$ cat src/rtl/button_event_decoder_pkg.sv
// Shared types and default timing for the button event decoder.
// State encoding, default hold/repeat periods and a small parameter helper.
package btn_evt_pkg;

  typedef enum logic [1:0] {
    IDLE      = 2'b00,
    PRESSED   = 2'b01,
    LONG_HELD = 2'b10
  } state_t;

  localparam int LONG_CYCLES_DEF   = 100000000;
  localparam int REPEAT_CYCLES_DEF = 20000000;
  localparam int CNT_W_DEF         = 27;

  function automatic longint max_cycles(input longint a, input longint b);
    return (a > b) ? a : b;
  endfunction

endpackage

$ cat src/rtl/button_event_decoder_if.sv
// Button level in, event pulses out; master drives the button, slave is the decoder.
interface button_event_decoder_if;

  logic btn_i;
  logic press_o;
  logic release_o;
  logic short_o;
  logic long_o;
  logic repeat_o;
  logic held_o;

  modport master (
    output btn_i,
    input  press_o, release_o, short_o, long_o, repeat_o, held_o
  );

  modport slave (
    input  btn_i,
    output press_o, release_o, short_o, long_o, repeat_o, held_o
  );

endinterface

$ cat src/rtl/button_event_decoder_hold_timer.sv
// Hold counter with clear, enable and a selectable terminal value (long or repeat period).
// tc strobes on the last count of the selected period; the counter wraps to 0 there.
module btn_hold_timer #(
  parameter int CNT_W         = 27,
  parameter int LONG_CYCLES   = 100000000,
  parameter int REPEAT_CYCLES = 20000000
) (
  input  logic clk,
  input  logic n_rst,
  input  logic clr,
  input  logic en,
  input  logic sel_long,
  output logic tc
);

  localparam logic [CNT_W-1:0] LONG_LAST   = CNT_W'(LONG_CYCLES - 1);
  localparam logic [CNT_W-1:0] REPEAT_LAST = CNT_W'(REPEAT_CYCLES - 1);

  logic [CNT_W-1:0] count;
  logic [CNT_W-1:0] last;

  assign last = sel_long ? LONG_LAST : REPEAT_LAST;
  assign tc   = en && (count == last);

  always_ff @(posedge clk or negedge n_rst) begin
    if (!n_rst) begin
      count <= '0;
    end else if (clr) begin
      count <= '0;
    end else if (en) begin
      count <= tc ? '0 : count + 1'b1;
    end
  end

endmodule

$ cat src/rtl/button_event_decoder.sv
// Turns a debounced button level into press/release/short/long/repeat pulses.
// Auto-repeat is built only when BTN_EVT_REPEAT_EN is defined; otherwise repeat_o is 0.
module button_event_decoder
  import btn_evt_pkg::*;
#(
  parameter int CNT_W         = CNT_W_DEF,
  parameter int LONG_CYCLES   = LONG_CYCLES_DEF,
  parameter int REPEAT_CYCLES = REPEAT_CYCLES_DEF
) (
  input  logic                   clk,
  input  logic                   n_rst,
  button_event_decoder_if.slave  bus
);

  localparam longint MAX_CYC = max_cycles(longint'(LONG_CYCLES), longint'(REPEAT_CYCLES));

  if (LONG_CYCLES < 2 || REPEAT_CYCLES < 2 || CNT_W < 1 ||
      (CNT_W < 63 && (longint'(1) << CNT_W) <= MAX_CYC)) begin : g_bad_params
    $error("button_event_decoder: invalid CNT_W/LONG_CYCLES/REPEAT_CYCLES");
  end

  state_t state;
  logic   btn_q;
  logic   rise, fall;
  logic   press_q, rel_q, short_q, long_q, held_q;
  logic   tmr_clr, tmr_en, tmr_sel, tmr_tc;

  assign rise = bus.btn_i & ~btn_q;
  assign fall = ~bus.btn_i & btn_q;

  // The counter idles at 0 and restarts whenever the hold ends.
  assign tmr_clr = (state == IDLE) | fall;
`ifdef BTN_EVT_REPEAT_EN
  assign tmr_en  = (state == PRESSED) | (state == LONG_HELD);
  assign tmr_sel = (state == PRESSED);
`else
  assign tmr_en  = (state == PRESSED);
  assign tmr_sel = 1'b1;
`endif

  btn_hold_timer #(
    .CNT_W         (CNT_W),
    .LONG_CYCLES   (LONG_CYCLES),
    .REPEAT_CYCLES (REPEAT_CYCLES)
  ) u_timer (
    .clk      (clk),
    .n_rst    (n_rst),
    .clr      (tmr_clr),
    .en       (tmr_en),
    .sel_long (tmr_sel),
    .tc       (tmr_tc)
  );

`ifdef BTN_EVT_REPEAT_EN
  logic rpt_q;
`endif

  always_ff @(posedge clk or negedge n_rst) begin
    if (!n_rst) begin
      state   <= IDLE;
      btn_q   <= 1'b0;
      press_q <= 1'b0;
      rel_q   <= 1'b0;
      short_q <= 1'b0;
      long_q  <= 1'b0;
      held_q  <= 1'b0;
`ifdef BTN_EVT_REPEAT_EN
      rpt_q   <= 1'b0;
`endif
    end else begin
      btn_q   <= bus.btn_i;
      press_q <= 1'b0;
      rel_q   <= 1'b0;
      short_q <= 1'b0;
      long_q  <= 1'b0;
`ifdef BTN_EVT_REPEAT_EN
      rpt_q   <= 1'b0;
`endif
      case (state)
        IDLE: begin
          if (rise) begin
            state   <= PRESSED;
            press_q <= 1'b1;
            held_q  <= 1'b1;
          end
        end
        PRESSED: begin
          // A release on the threshold cycle wins over long.
          if (fall) begin
            state   <= IDLE;
            rel_q   <= 1'b1;
            short_q <= 1'b1;
            held_q  <= 1'b0;
          end else if (tmr_tc) begin
            state   <= LONG_HELD;
            long_q  <= 1'b1;
          end
        end
        LONG_HELD: begin
          if (fall) begin
            state  <= IDLE;
            rel_q  <= 1'b1;
            held_q <= 1'b0;
          end
`ifdef BTN_EVT_REPEAT_EN
          else if (tmr_tc) begin
            rpt_q <= 1'b1;
          end
`endif
        end
        default: begin
          state  <= IDLE;
          held_q <= 1'b0;
        end
      endcase
    end
  end

  assign bus.press_o   = press_q;
  assign bus.release_o = rel_q;
  assign bus.short_o   = short_q;
  assign bus.long_o    = long_q;
  assign bus.held_o    = held_q;
`ifdef BTN_EVT_REPEAT_EN
  assign bus.repeat_o  = rpt_q;
`else
  assign bus.repeat_o  = 1'b0;
`endif

endmodule

$ cat src/flat_wrapper.sv
// flat-port wrapper written by rule: the top's interface ports become plain ports
module button_event_decoder_flat import btn_evt_pkg::*;
#(
  parameter int CNT_W         = CNT_W_DEF,
  parameter int LONG_CYCLES   = LONG_CYCLES_DEF,
  parameter int REPEAT_CYCLES = REPEAT_CYCLES_DEF
)
  (clk, n_rst, bus_btn_i, bus_press_o, bus_release_o, bus_short_o, bus_long_o, bus_repeat_o, bus_held_o);
  button_event_decoder_if bus_i ();
  input  logic clk;
  input  logic n_rst;
  input wire logic [$bits(bus_i.btn_i)-1:0] bus_btn_i;
  output wire logic [$bits(bus_i.press_o)-1:0] bus_press_o;
  output wire logic [$bits(bus_i.release_o)-1:0] bus_release_o;
  output wire logic [$bits(bus_i.short_o)-1:0] bus_short_o;
  output wire logic [$bits(bus_i.long_o)-1:0] bus_long_o;
  output wire logic [$bits(bus_i.repeat_o)-1:0] bus_repeat_o;
  output wire logic [$bits(bus_i.held_o)-1:0] bus_held_o;
  assign bus_i.btn_i = bus_btn_i;
  assign bus_press_o = bus_i.press_o;
  assign bus_release_o = bus_i.release_o;
  assign bus_short_o = bus_i.short_o;
  assign bus_long_o = bus_i.long_o;
  assign bus_repeat_o = bus_i.repeat_o;
  assign bus_held_o = bus_i.held_o;
  button_event_decoder #(.CNT_W(CNT_W), .LONG_CYCLES(LONG_CYCLES), .REPEAT_CYCLES(REPEAT_CYCLES)) u_core (.clk(clk), .n_rst(n_rst), .bus(bus_i));
endmodule
$ cat config.mk
export PLATFORM = asap7
export DESIGN_NAME = button_event_decoder_flat
export DESIGN_NICKNAME = d
export VERILOG_FILES = /design/src/rtl/button_event_decoder_pkg.sv /design/src/rtl/button_event_decoder_if.sv /design/src/rtl/button_event_decoder_hold_timer.sv /design/src/rtl/button_event_decoder.sv /design/src/flat_wrapper.sv
export SDC_FILE = /design/constraint.sdc
export NUM_CORES = 1
export LEC_CHECK = 0
export ABC_AREA = 1
export BUFFER_PORTS_ARGS = -buffer_cell BUFx2_ASAP7_75t_R
export CAP_MARGIN = 25
export CORE_ASPECT_RATIO = 1.75
export CORE_UTILIZATION = 55
export CORNER = WC
export DETAILED_ROUTE_END_ITERATION = 10
export GPL_ROUTABILITY_DRIVEN = 0
export MAX_ROUTING_LAYER = M5
export PLACE_DENSITY_LB_ADDON = 0.08
export RECOVER_POWER = 100
export SKIP_LAST_GASP = 1
export SLEW_MARGIN = 0
export SYNTH_ARGS = -nofsm -noshare
export SYNTH_HDL_FRONTEND = slang
export SYNTH_HIERARCHICAL = 1
export SYNTH_MINIMUM_KEEP_SIZE = 0
export SYNTH_SLANG_ARGS = --single-unit
$ cat constraint.sdc
# times in ps, capacitances in fF
create_clock -name clk -period 440 [get_ports clk]
set_clock_uncertainty 5 [all_clocks]
set_input_delay 88 -clock clk [delete_from_list [all_inputs] [get_ports clk]]
set_output_delay 88 -clock clk [all_outputs]
set_load 1 [all_outputs]
==> results.ini, run 1 <==
[yosys]
seq_area_frac_synth_pct = 37.2
synth_top_area_share_pct = 37.2
synth-main-ff-cell = DFFASRHQNx1_ASAP7_75t_R
synth.area.top_cells = DFFASRHQNx1_ASAP7_75t_R (37%), NOR2x1_ASAP7_75t_R (11%), NAND3x1_ASAP7_75t_R (8.1%), NAND2x1_ASAP7_75t_R (6.6%), INVx1_ASAP7_75t_R (5.2%)
syn-mean-instance-area_sq_um = 0.131
gate_count_of_the_mapped_netlist = 271
postSynthRegisterBits = 35
synth.lib_cells_used.distinct = 37
synth.yosys.warnings = 34
syn_area_sq_um = 35.6
synthDominantAreaCellType = DFFASRHQNx1_ASAP7_75t_R
asyncSetResetFlopFracSynth_pct = 100

[worst_hold_path]
class_of_the_tightest_hold_or_removal_check = in2reg
min-delay-start = bus_btn_i
worstHoldPathCells = 2

[die]
chipHeight_um = 12.6
design.portCount = 9
core_region_area_sq_um = 63.7
design.die.area_sq_um = 102
initial_core_utilization_pct = 56.0
die-width_um = 8.08
placement_rows = 39

[setup_path]
crit_path_max_incr_delay_ps = 111
critical_path.reg2reg.endpoint = u_core/u_timer/count[2]
worst_reg_to_reg_cells = 9
timing.critical_path.fanout_max = 5
setup.worst_path.start = u_core/btn_q
worst_setup_path_endpoint = u_core/u_timer/count[2]
critical_path_cell_list = NOR2x2 > AO21x2 > INVx6 > NAND2x2 > BUFx3 > BUFx2 > AND2x2 > NAND2x1 > AND3x1
cp.required_ps = 488
launching_element_type_of_the_critical_path = flip-flop
criticalPathCategory = reg2reg
reg2reg_setup_slack_ps = 17
critical-path-slowest-cell = DFFASRHQNx1_ASAP7_75t_R
r2r_start = u_core/btn_q
worst_setup_path_end_kind = flip-flop
cp_data_arrival_time_ps = 471

[clock_tree]
clk_path_buf_depth = 2
clk_pin_slew_ps = 47
clk_root_buffer_cell = BUFx2_ASAP7_75t_R
clock_sinks = 35
cts_made_buffers = 5
clk_latency_ps = 79
depth_of_the_cts_h_tree = 2
tritoncts = done

[detailed_routing]
postRouteAntennaNets = 0
via_count = 2379
via_per_inst = 5.58
final_routed_wirelength_um = 646
drc = 0
post_drt_wl_per_cell_um = 1.52
first_iter_violations = 44
drtPass1Iterations = 2

[status]
status = finished, final reports clean

[cells_and_area]
final_nets = 350
synthToLayoutAreaGrowth_pct = 20.0
antenna_cells = 0
layout.cell_area.non_filler_sq_um = 42.8
ratio_of_cells_with_drive_above_1_in_the_final_layout_pct = 25.0

[global_routing]
grt_pass1_vias = 2286
grt_max_degree = 36
global_route_wire_length_before_repair_um = 1060
globalRouteOverflowTotal = 0
grt_util_all_layers_pct = 11.0

[timing]
maxSlewViolCount = 0
max_slew_margin_pct = 25.7
maxClockFrequency_mhz = 2360
report.final.setup_viol = 0
fin_crit_sh_pct = 96.1
rsz0062_at_grt = no
final_hold_viol_count = 0
finalCriticalPeriod_ps = 423
timing_worst_slew_pin_value_ps = 238
timing.setup.tns_ps = 0

[placement]
hpwlAfterDp_um = 521
post_detailed_placement_cell_area_sq_um = 41.7
portBuffers = 7

[pwr]
power_density_nw_per_um2 = 3010
p_leak_nw = 391
ir_worst_vdd_uv = 1130

[job]
timing.max_cap.violations = 0

-- cells in the mapped netlist, types with 4 or more instances --
| library cell | instances |
|---|---|
| NOR2x1_ASAP7_75t_R | 44 |
| INVx1_ASAP7_75t_R | 42 |
| DFFASRHQNx1_ASAP7_75t_R | 35 |
| NAND2x1_ASAP7_75t_R | 27 |
| NAND3x1_ASAP7_75t_R | 18 |
| AND3x1_ASAP7_75t_R | 15 |
| AND2x2_ASAP7_75t_R | 11 |
| AO21x1_ASAP7_75t_R | 10 |
| OAI21x1_ASAP7_75t_R | 10 |
| AOI21x1_ASAP7_75t_R | 8 |
| NOR3x1_ASAP7_75t_R | 8 |
| NAND2x2_ASAP7_75t_R | 4 |
| OA21x2_ASAP7_75t_R | 4 |
-- how the worst min path moves through the flow --
stage | end | slack [ps]
after floorplan | u_core/btn_q | 55
after global placement | u_core/bus.held_o | 77
after detailed placement | u_core/bus.held_o | 77
after CTS | u_core/btn_q | 31
after global routing | u_core/btn_q | 24
final | u_core/btn_q | 34
-- routing by layer --
layer  vias up  share of wire [%]  GRT usage (%)  wire [um]
M4          14                3.4           1.69         22
M7           -                  0              -          0
M3          71                 60           20.6        388
M2        1330                 34           15.1        221
M1         964                  -              -          -
M5           0                2.0           2.59         13
M6           0                  0              -          0
-- cells in the final DEF (no fill, tap or decap), types with 3 or more instances in the layout --
cell	count
AO21x1_ASAP7_75t_R	9
AND3x1_ASAP7_75t_R	14
AND4x1_ASAP7_75t_R	3
NAND2x1_ASAP7_75t_R	26
AND2x2_ASAP7_75t_R	12
DFFASRHQNx1_ASAP7_75t_R	35
OAI21x1_ASAP7_75t_R	10
NOR2x2_ASAP7_75t_R	4
NAND3x1_ASAP7_75t_R	18
NOR2x1_ASAP7_75t_R	43
OA21x2_ASAP7_75t_R	4
AOI21x1_ASAP7_75t_R	8
BUFx2_ASAP7_75t_R	42
NOR3x1_ASAP7_75t_R	8
NAND2x2_ASAP7_75t_R	5
TIEHIx1_ASAP7_75t_R	38
INVx1_ASAP7_75t_R	42
-- timing repair --
item / 4_1_cts / 5_1_grt
pin swaps: 0 / 1
endpoints found under the setup margin: 5 / 12
hold buffers: 0 / 0
resized for setup: 0 / 3
setup buffers: 1 / 4
gates cloned: 0 / 0
-- sequential cells by signal, indices dropped and copies added (netlist names) --
| signal | cells |
|---|---|
| u_core/bus.held_o | 1 |
| u_core/state | 2 |
| u_core/bus.release_o | 1 |
| u_core/bus.press_o | 1 |
| u_core/u_timer/count | 27 |
| u_core/bus.short_o | 1 |
| u_core/btn_q | 1 |
| u_core/bus.long_o | 1 |
-- layout make-up --
cell class / instances / area, sq um
Fill cell: 393 / 20.9
Multi-Input combinational cell: 180 / 19.5
Sequential cell: 35 / 13.3
Timing Repair Buffer: 39 / 2.95
Tap cell: 78 / 2.27
Inverter: 47 / 2.26
Tie cell: 39 / 1.71
Clock buffer: 8 / 0.787
-- cell families (layout without fill, tap and decap cells) --
logic type | after synthesis | in the layout | synth area share (%)
compound gates | 37 | 37 | 11.4
xor+xnor | 1 | 1 | 0.450
buf+inv | 53 | 94 | 7.86
flops | 35 | 35 | 37.2
other cells | 3 | 39 | 0.368
simple gates | 142 | 142 | 42.7
-- critical path: cells and delay by family, from the launching register on --
family          cells  cell delay (ps)
simple gates        5              140
flops               1              111
compound gates      1               51
buf+inv             3               90
-- power breakdown --
part	switching (mW)	internal (mW)
clock	0.0240	0.0227
combinational	0.0217	0.0129
sequential	0.00188	0.0452
total	0.0476	0.0808
-- metrics by stage --
stage | total power [mW] | worst slack [ps] | util (%) | std cells | hold WS [ps]
after floorplan | 0.0738 | -41.0 | - | 307 | 54.8
after global placement | 0.0810 | 2.64 | 65.5 | 413 | 76.6
after detailed placement | 0.0813 | 0.205 | 65.5 | 413 | 77.4
after CTS | 0.128 | 1.32 | 66.8 | 422 | 31.2
after global routing | 0.134 | 2.41 | 67.1 | 426 | 24.0
final | 0.129 | 17.0 | 67.1 | 426 | 33.5
(Power assumes the default switching activity.)
==> inputs of run 2 (changes only) <==
Settings changed: ABC_AREA 1 to 0, PLACE_DENSITY set to 0.77, PLACE_DENSITY_LB_ADDON 0.08 to not set.
==> run 2 against run 1 <==
Combinational power shrank 25%; largest cell class unchanged; register-to-register slack lost 56 ps; largest power group is now clock; the run now ends with negative setup slack unresolved; synthesized area shrank 22%.
==> results.ini, run 2 <==
[timing]
report.final.setup_viol = 21  ; +21
timing.setup.tns_ps = -412  ; -412 ps
final_hold_viol_count = 0  ; unchanged
timing_worst_slew_pin_value_ps = 238  ; -0.0409 ps
final_critical_path_setup_slack_ps = -38.7  ; -55.7 ps
finalCriticalPeriod_ps = 479  ; +55.7 ps
rsz0062_at_grt = yes
max_slew_margin_pct = 25.7  ; about the same
maxSlewViolCount = 0  ; unchanged
maxClockFrequency_mhz = 2090  ; -12%
holdWs_ps = 40.5  ; +6.94 ps
fin_crit_sh_pct = 109  ; +13 points

[pwr]
ir_worst_vdd_uv = 3020  ; +170%
net-switching-power_mw = 0.0399  ; -16%
power_density_nw_per_um2 = 3260  ; +8.2%
p_comb_share_pct = 21.9  ; -5.2 points
internal-power_mw = 0.0797  ; -1.3%
p_seq_share_pct = 38.2  ; +1.6 points
clock_power_share_pct = 39.9  ; +3.6 points
switching_share_pct = 33.3  ; -3.7 points
p_leak_nw = 402  ; +2.9%

[cells_and_area]
layout_commonest_cell = BUFx2_ASAP7_75t_R
final_nets = 289  ; -17%
max_flop_register = u_core/u_timer/count
mostFrequentLayoutCells = BUFx2_ASAP7_75t_R (60), TIEHIx1_ASAP7_75t_R (37), DFFASRHQNx1_ASAP7_75t_R (35)
antenna_cells = 0  ; unchanged
largest_reg_flops = 27  ; unchanged
ratio_of_cells_with_drive_above_1_in_the_final_layout_pct = 42.5  ; +18 points
multi_input_comb_area_sq_um = 13.3  ; -32%
synthToLayoutAreaGrowth_pct = 32.2
largest_registers = u_core/u_timer/count (27), u_core/state (2)
final.fill_count = 257  ; -35%
layout.area.seq_sq_um = 13.3  ; unchanged

[detailed_routing]
postRouteAntennaNets = 0  ; unchanged
first_iter_violations = 29  ; -34%
via_count = 2134  ; -10%
drc = 0  ; unchanged
post_drt_wl_per_cell_um = 1.59  ; +4.6%
via_per_inst = 6.01  ; +7.6%
final_routed_wirelength_um = 563  ; -13%
drtPass1Iterations = 4  ; +2

[yosys]
syn-mean-instance-area_sq_um = 0.148  ; +13%
asyncSetResetFlopFracSynth_pct = 100  ; unchanged
synth.top_cells.by_count = DFFASRHQNx1_ASAP7_75t_R (35), AND2x2_ASAP7_75t_R (17), AND3x1_ASAP7_75t_R (16), OR3x1_ASAP7_75t_R (16)
synth.area.top_cells = DFFASRHQNx1_ASAP7_75t_R (48%), XOR2x2_ASAP7_75t_R (6.3%), OR4x1_ASAP7_75t_R (5.5%), AND2x2_ASAP7_75t_R (5.3%), AND3x1_ASAP7_75t_R (5.0%)
syn_area_sq_um = 27.9  ; -22%
synthDominantAreaCellType = DFFASRHQNx1_ASAP7_75t_R
postSynthRegisterBits = 35  ; unchanged
yosys.cell_count.top_type = DFFASRHQNx1_ASAP7_75t_R
synth-main-ff-cell = DFFASRHQNx1_ASAP7_75t_R
gate_count_of_the_mapped_netlist = 188  ; -31%
synth.yosys.warnings = 34  ; unchanged
synth.lib_cells_used.distinct = 28  ; -24%
synth_top_area_share_pct = 47.6  ; +10 points
seq_area_frac_synth_pct = 47.6  ; +10 points

[setup_path]
crit_path_max_incr_delay_ps = 109  ; -2 ps
worst_reg_to_reg_cells = 7  ; -2
worst_setup_path_end_kind = flip-flop
launching_element_type_of_the_critical_path = flip-flop
criticalPathCategory = reg2reg
critical_path_cell_list = NOR2x1 > AO21x1 > NOR2x2 > OR4x2 > OR5x1 > XOR2x2 > AND2x2
cp_num_cells = 7  ; -2
timing.critical_path.fanout_max = 6  ; +1
path_delay_family = simple AND/OR/NAND/NOR gates
critPathBufInv = 0  ; -3
cp.required_ps = 485  ; -3 ps
critical-path-slowest-cell = DFFASRHQNx1_ASAP7_75t_R
cp_data_arrival_time_ps = 523  ; +53 ps

[placement]
hpwlAfterDp_um = 432  ; -17%
portBuffers = 7  ; unchanged

[die]
design.portCount = 9  ; unchanged
initial_core_utilization_pct = 56.8  ; +0.85 points
placement_rows = 34  ; -13%
chipHeight_um = 11.4  ; -9.7%
die-width_um = 7.38  ; -8.7%
design.die.area_sq_um = 84.3  ; -18%
core_region_area_sq_um = 49.1  ; -23%

[status]
status = complete, but fails checks
failed_checks = negative setup slack

[clock_tree]
clk_latency_ps = 78  ; about the same
clk_pin_slew_ps = 49  ; +2 ps
cts.hold.buffers_added = 0  ; unchanged
tritoncts = done
clk_root_buffer_cell = BUFx2_ASAP7_75t_R
depth_of_the_cts_h_tree = 2  ; unchanged
cts_made_buffers = 5  ; unchanged
clock_sinks = 35  ; unchanged
clk_path_buf_depth = 2  ; unchanged

[global_routing]
grt_max_degree = 36  ; unchanged
global_route_wire_length_before_repair_um = 919  ; -13%
grt_util_all_layers_pct = 11.3  ; +0.32 points
globalRouteOverflowTotal = 0  ; unchanged
grt_pass1_vias = 2135  ; -6.6%

[worst_hold_path]
worstHoldPathCells = 2  ; unchanged
class_of_the_tightest_hold_or_removal_check = in2reg

[job]
timing.max_cap.violations = 0  ; unchanged

-- run 2: cell types whose count changed in the layout (fill, tap and decap cells not counted), moves of 10 or more --
cell                 delta
NOR2x1_ASAP7_75t_R     -39
OR3x1_ASAP7_75t_R      +15
INVx1_ASAP7_75t_R      -30
BUFx2_ASAP7_75t_R      +18
NAND3x1_ASAP7_75t_R    -18
NAND2x1_ASAP7_75t_R    -11
OR4x1_ASAP7_75t_R      +14
XOR2x2_ASAP7_75t_R     +10
-- run 2: cell families after synthesis --
family	Yosys count	synth area share, %
buffers and inverters	22	4.92
and+or+nand+nor	101	33.9
DFF	35	47.6
AOI/OAI and AO/OA	14	5.60
xor gates and xnor gates	13	7.48
other	3	0.471
-- run 2: layout make-up --
type	count	share of cell area [%]
Sequential cell	35	36.0
Clock buffer	7	2.02
Tap cell	68	5.38
Tie cell	38	4.51
Multi-Input combinational cell	128	36.2
Clock inverter	1	0.198
Timing Repair Buffer	64	14.0
Inverter	14	1.74
-- run 2: power by group through the flow --
stage / Sequential (mW) / Clock, mW / Combinational, mW
2_1_floorplan: 0.0478 / 0 / 0.0141
3_3_place_gp: 0.0474 / 0 / 0.0225
3_5_place_dp: 0.0474 / 0 / 0.0227
4_1_cts: 0.0459 / 0.0480 / 0.0241
5_1_grt: 0.0460 / 0.0499 / 0.0275
6_report: 0.0459 / 0.0479 / 0.0263
-- run 2: path summary, 6_finish.rpt --
path,startpoint,to,slack (ps)
max in group asynchronous,n_rst,u_core/state[1],328
min reg2reg,u_core/u_timer/count[22],u_core/u_timer/count[22],114
max reg2reg,u_core/btn_q,u_core/u_timer/count[24],-39
min,bus_btn_i,u_core/btn_q,40
max,u_core/btn_q,u_core/u_timer/count[24],-39
min in group asynchronous,n_rst,u_core/u_timer/count[13],44
-- run 2: metrics by stage --
stage	instance area (sq um)	total power, mW	util, %	worst slack, ps	instances
2_1_floorplan	29.6	0.0619	-	-51.9	223
3_3_place_gp	35.0	0.0698	71.4	-40.2	339
3_5_place_dp	35.0	0.0701	71.4	-44.3	339
4_1_cts	36.5	0.118	74.4	-37.2	352
5_1_grt	36.9	0.123	75.1	-45.3	355
6_report	36.9	0.120	75.1	-38.7	355
-- run 2: timing repair --
action	CTS	global route
pin swaps	15	14
setup buffers	5	3
gates resized for setup	10	5
setup endpoints to repair	22	24
endpoints found under the hold margin	0	0
-- run 2: layer usage --
metal  GRT usage, %  wire [um]
M7                -          0
M6                -          0
M5             2.50         14
M4             1.39         31
M3             21.3        342
M2             15.9        174
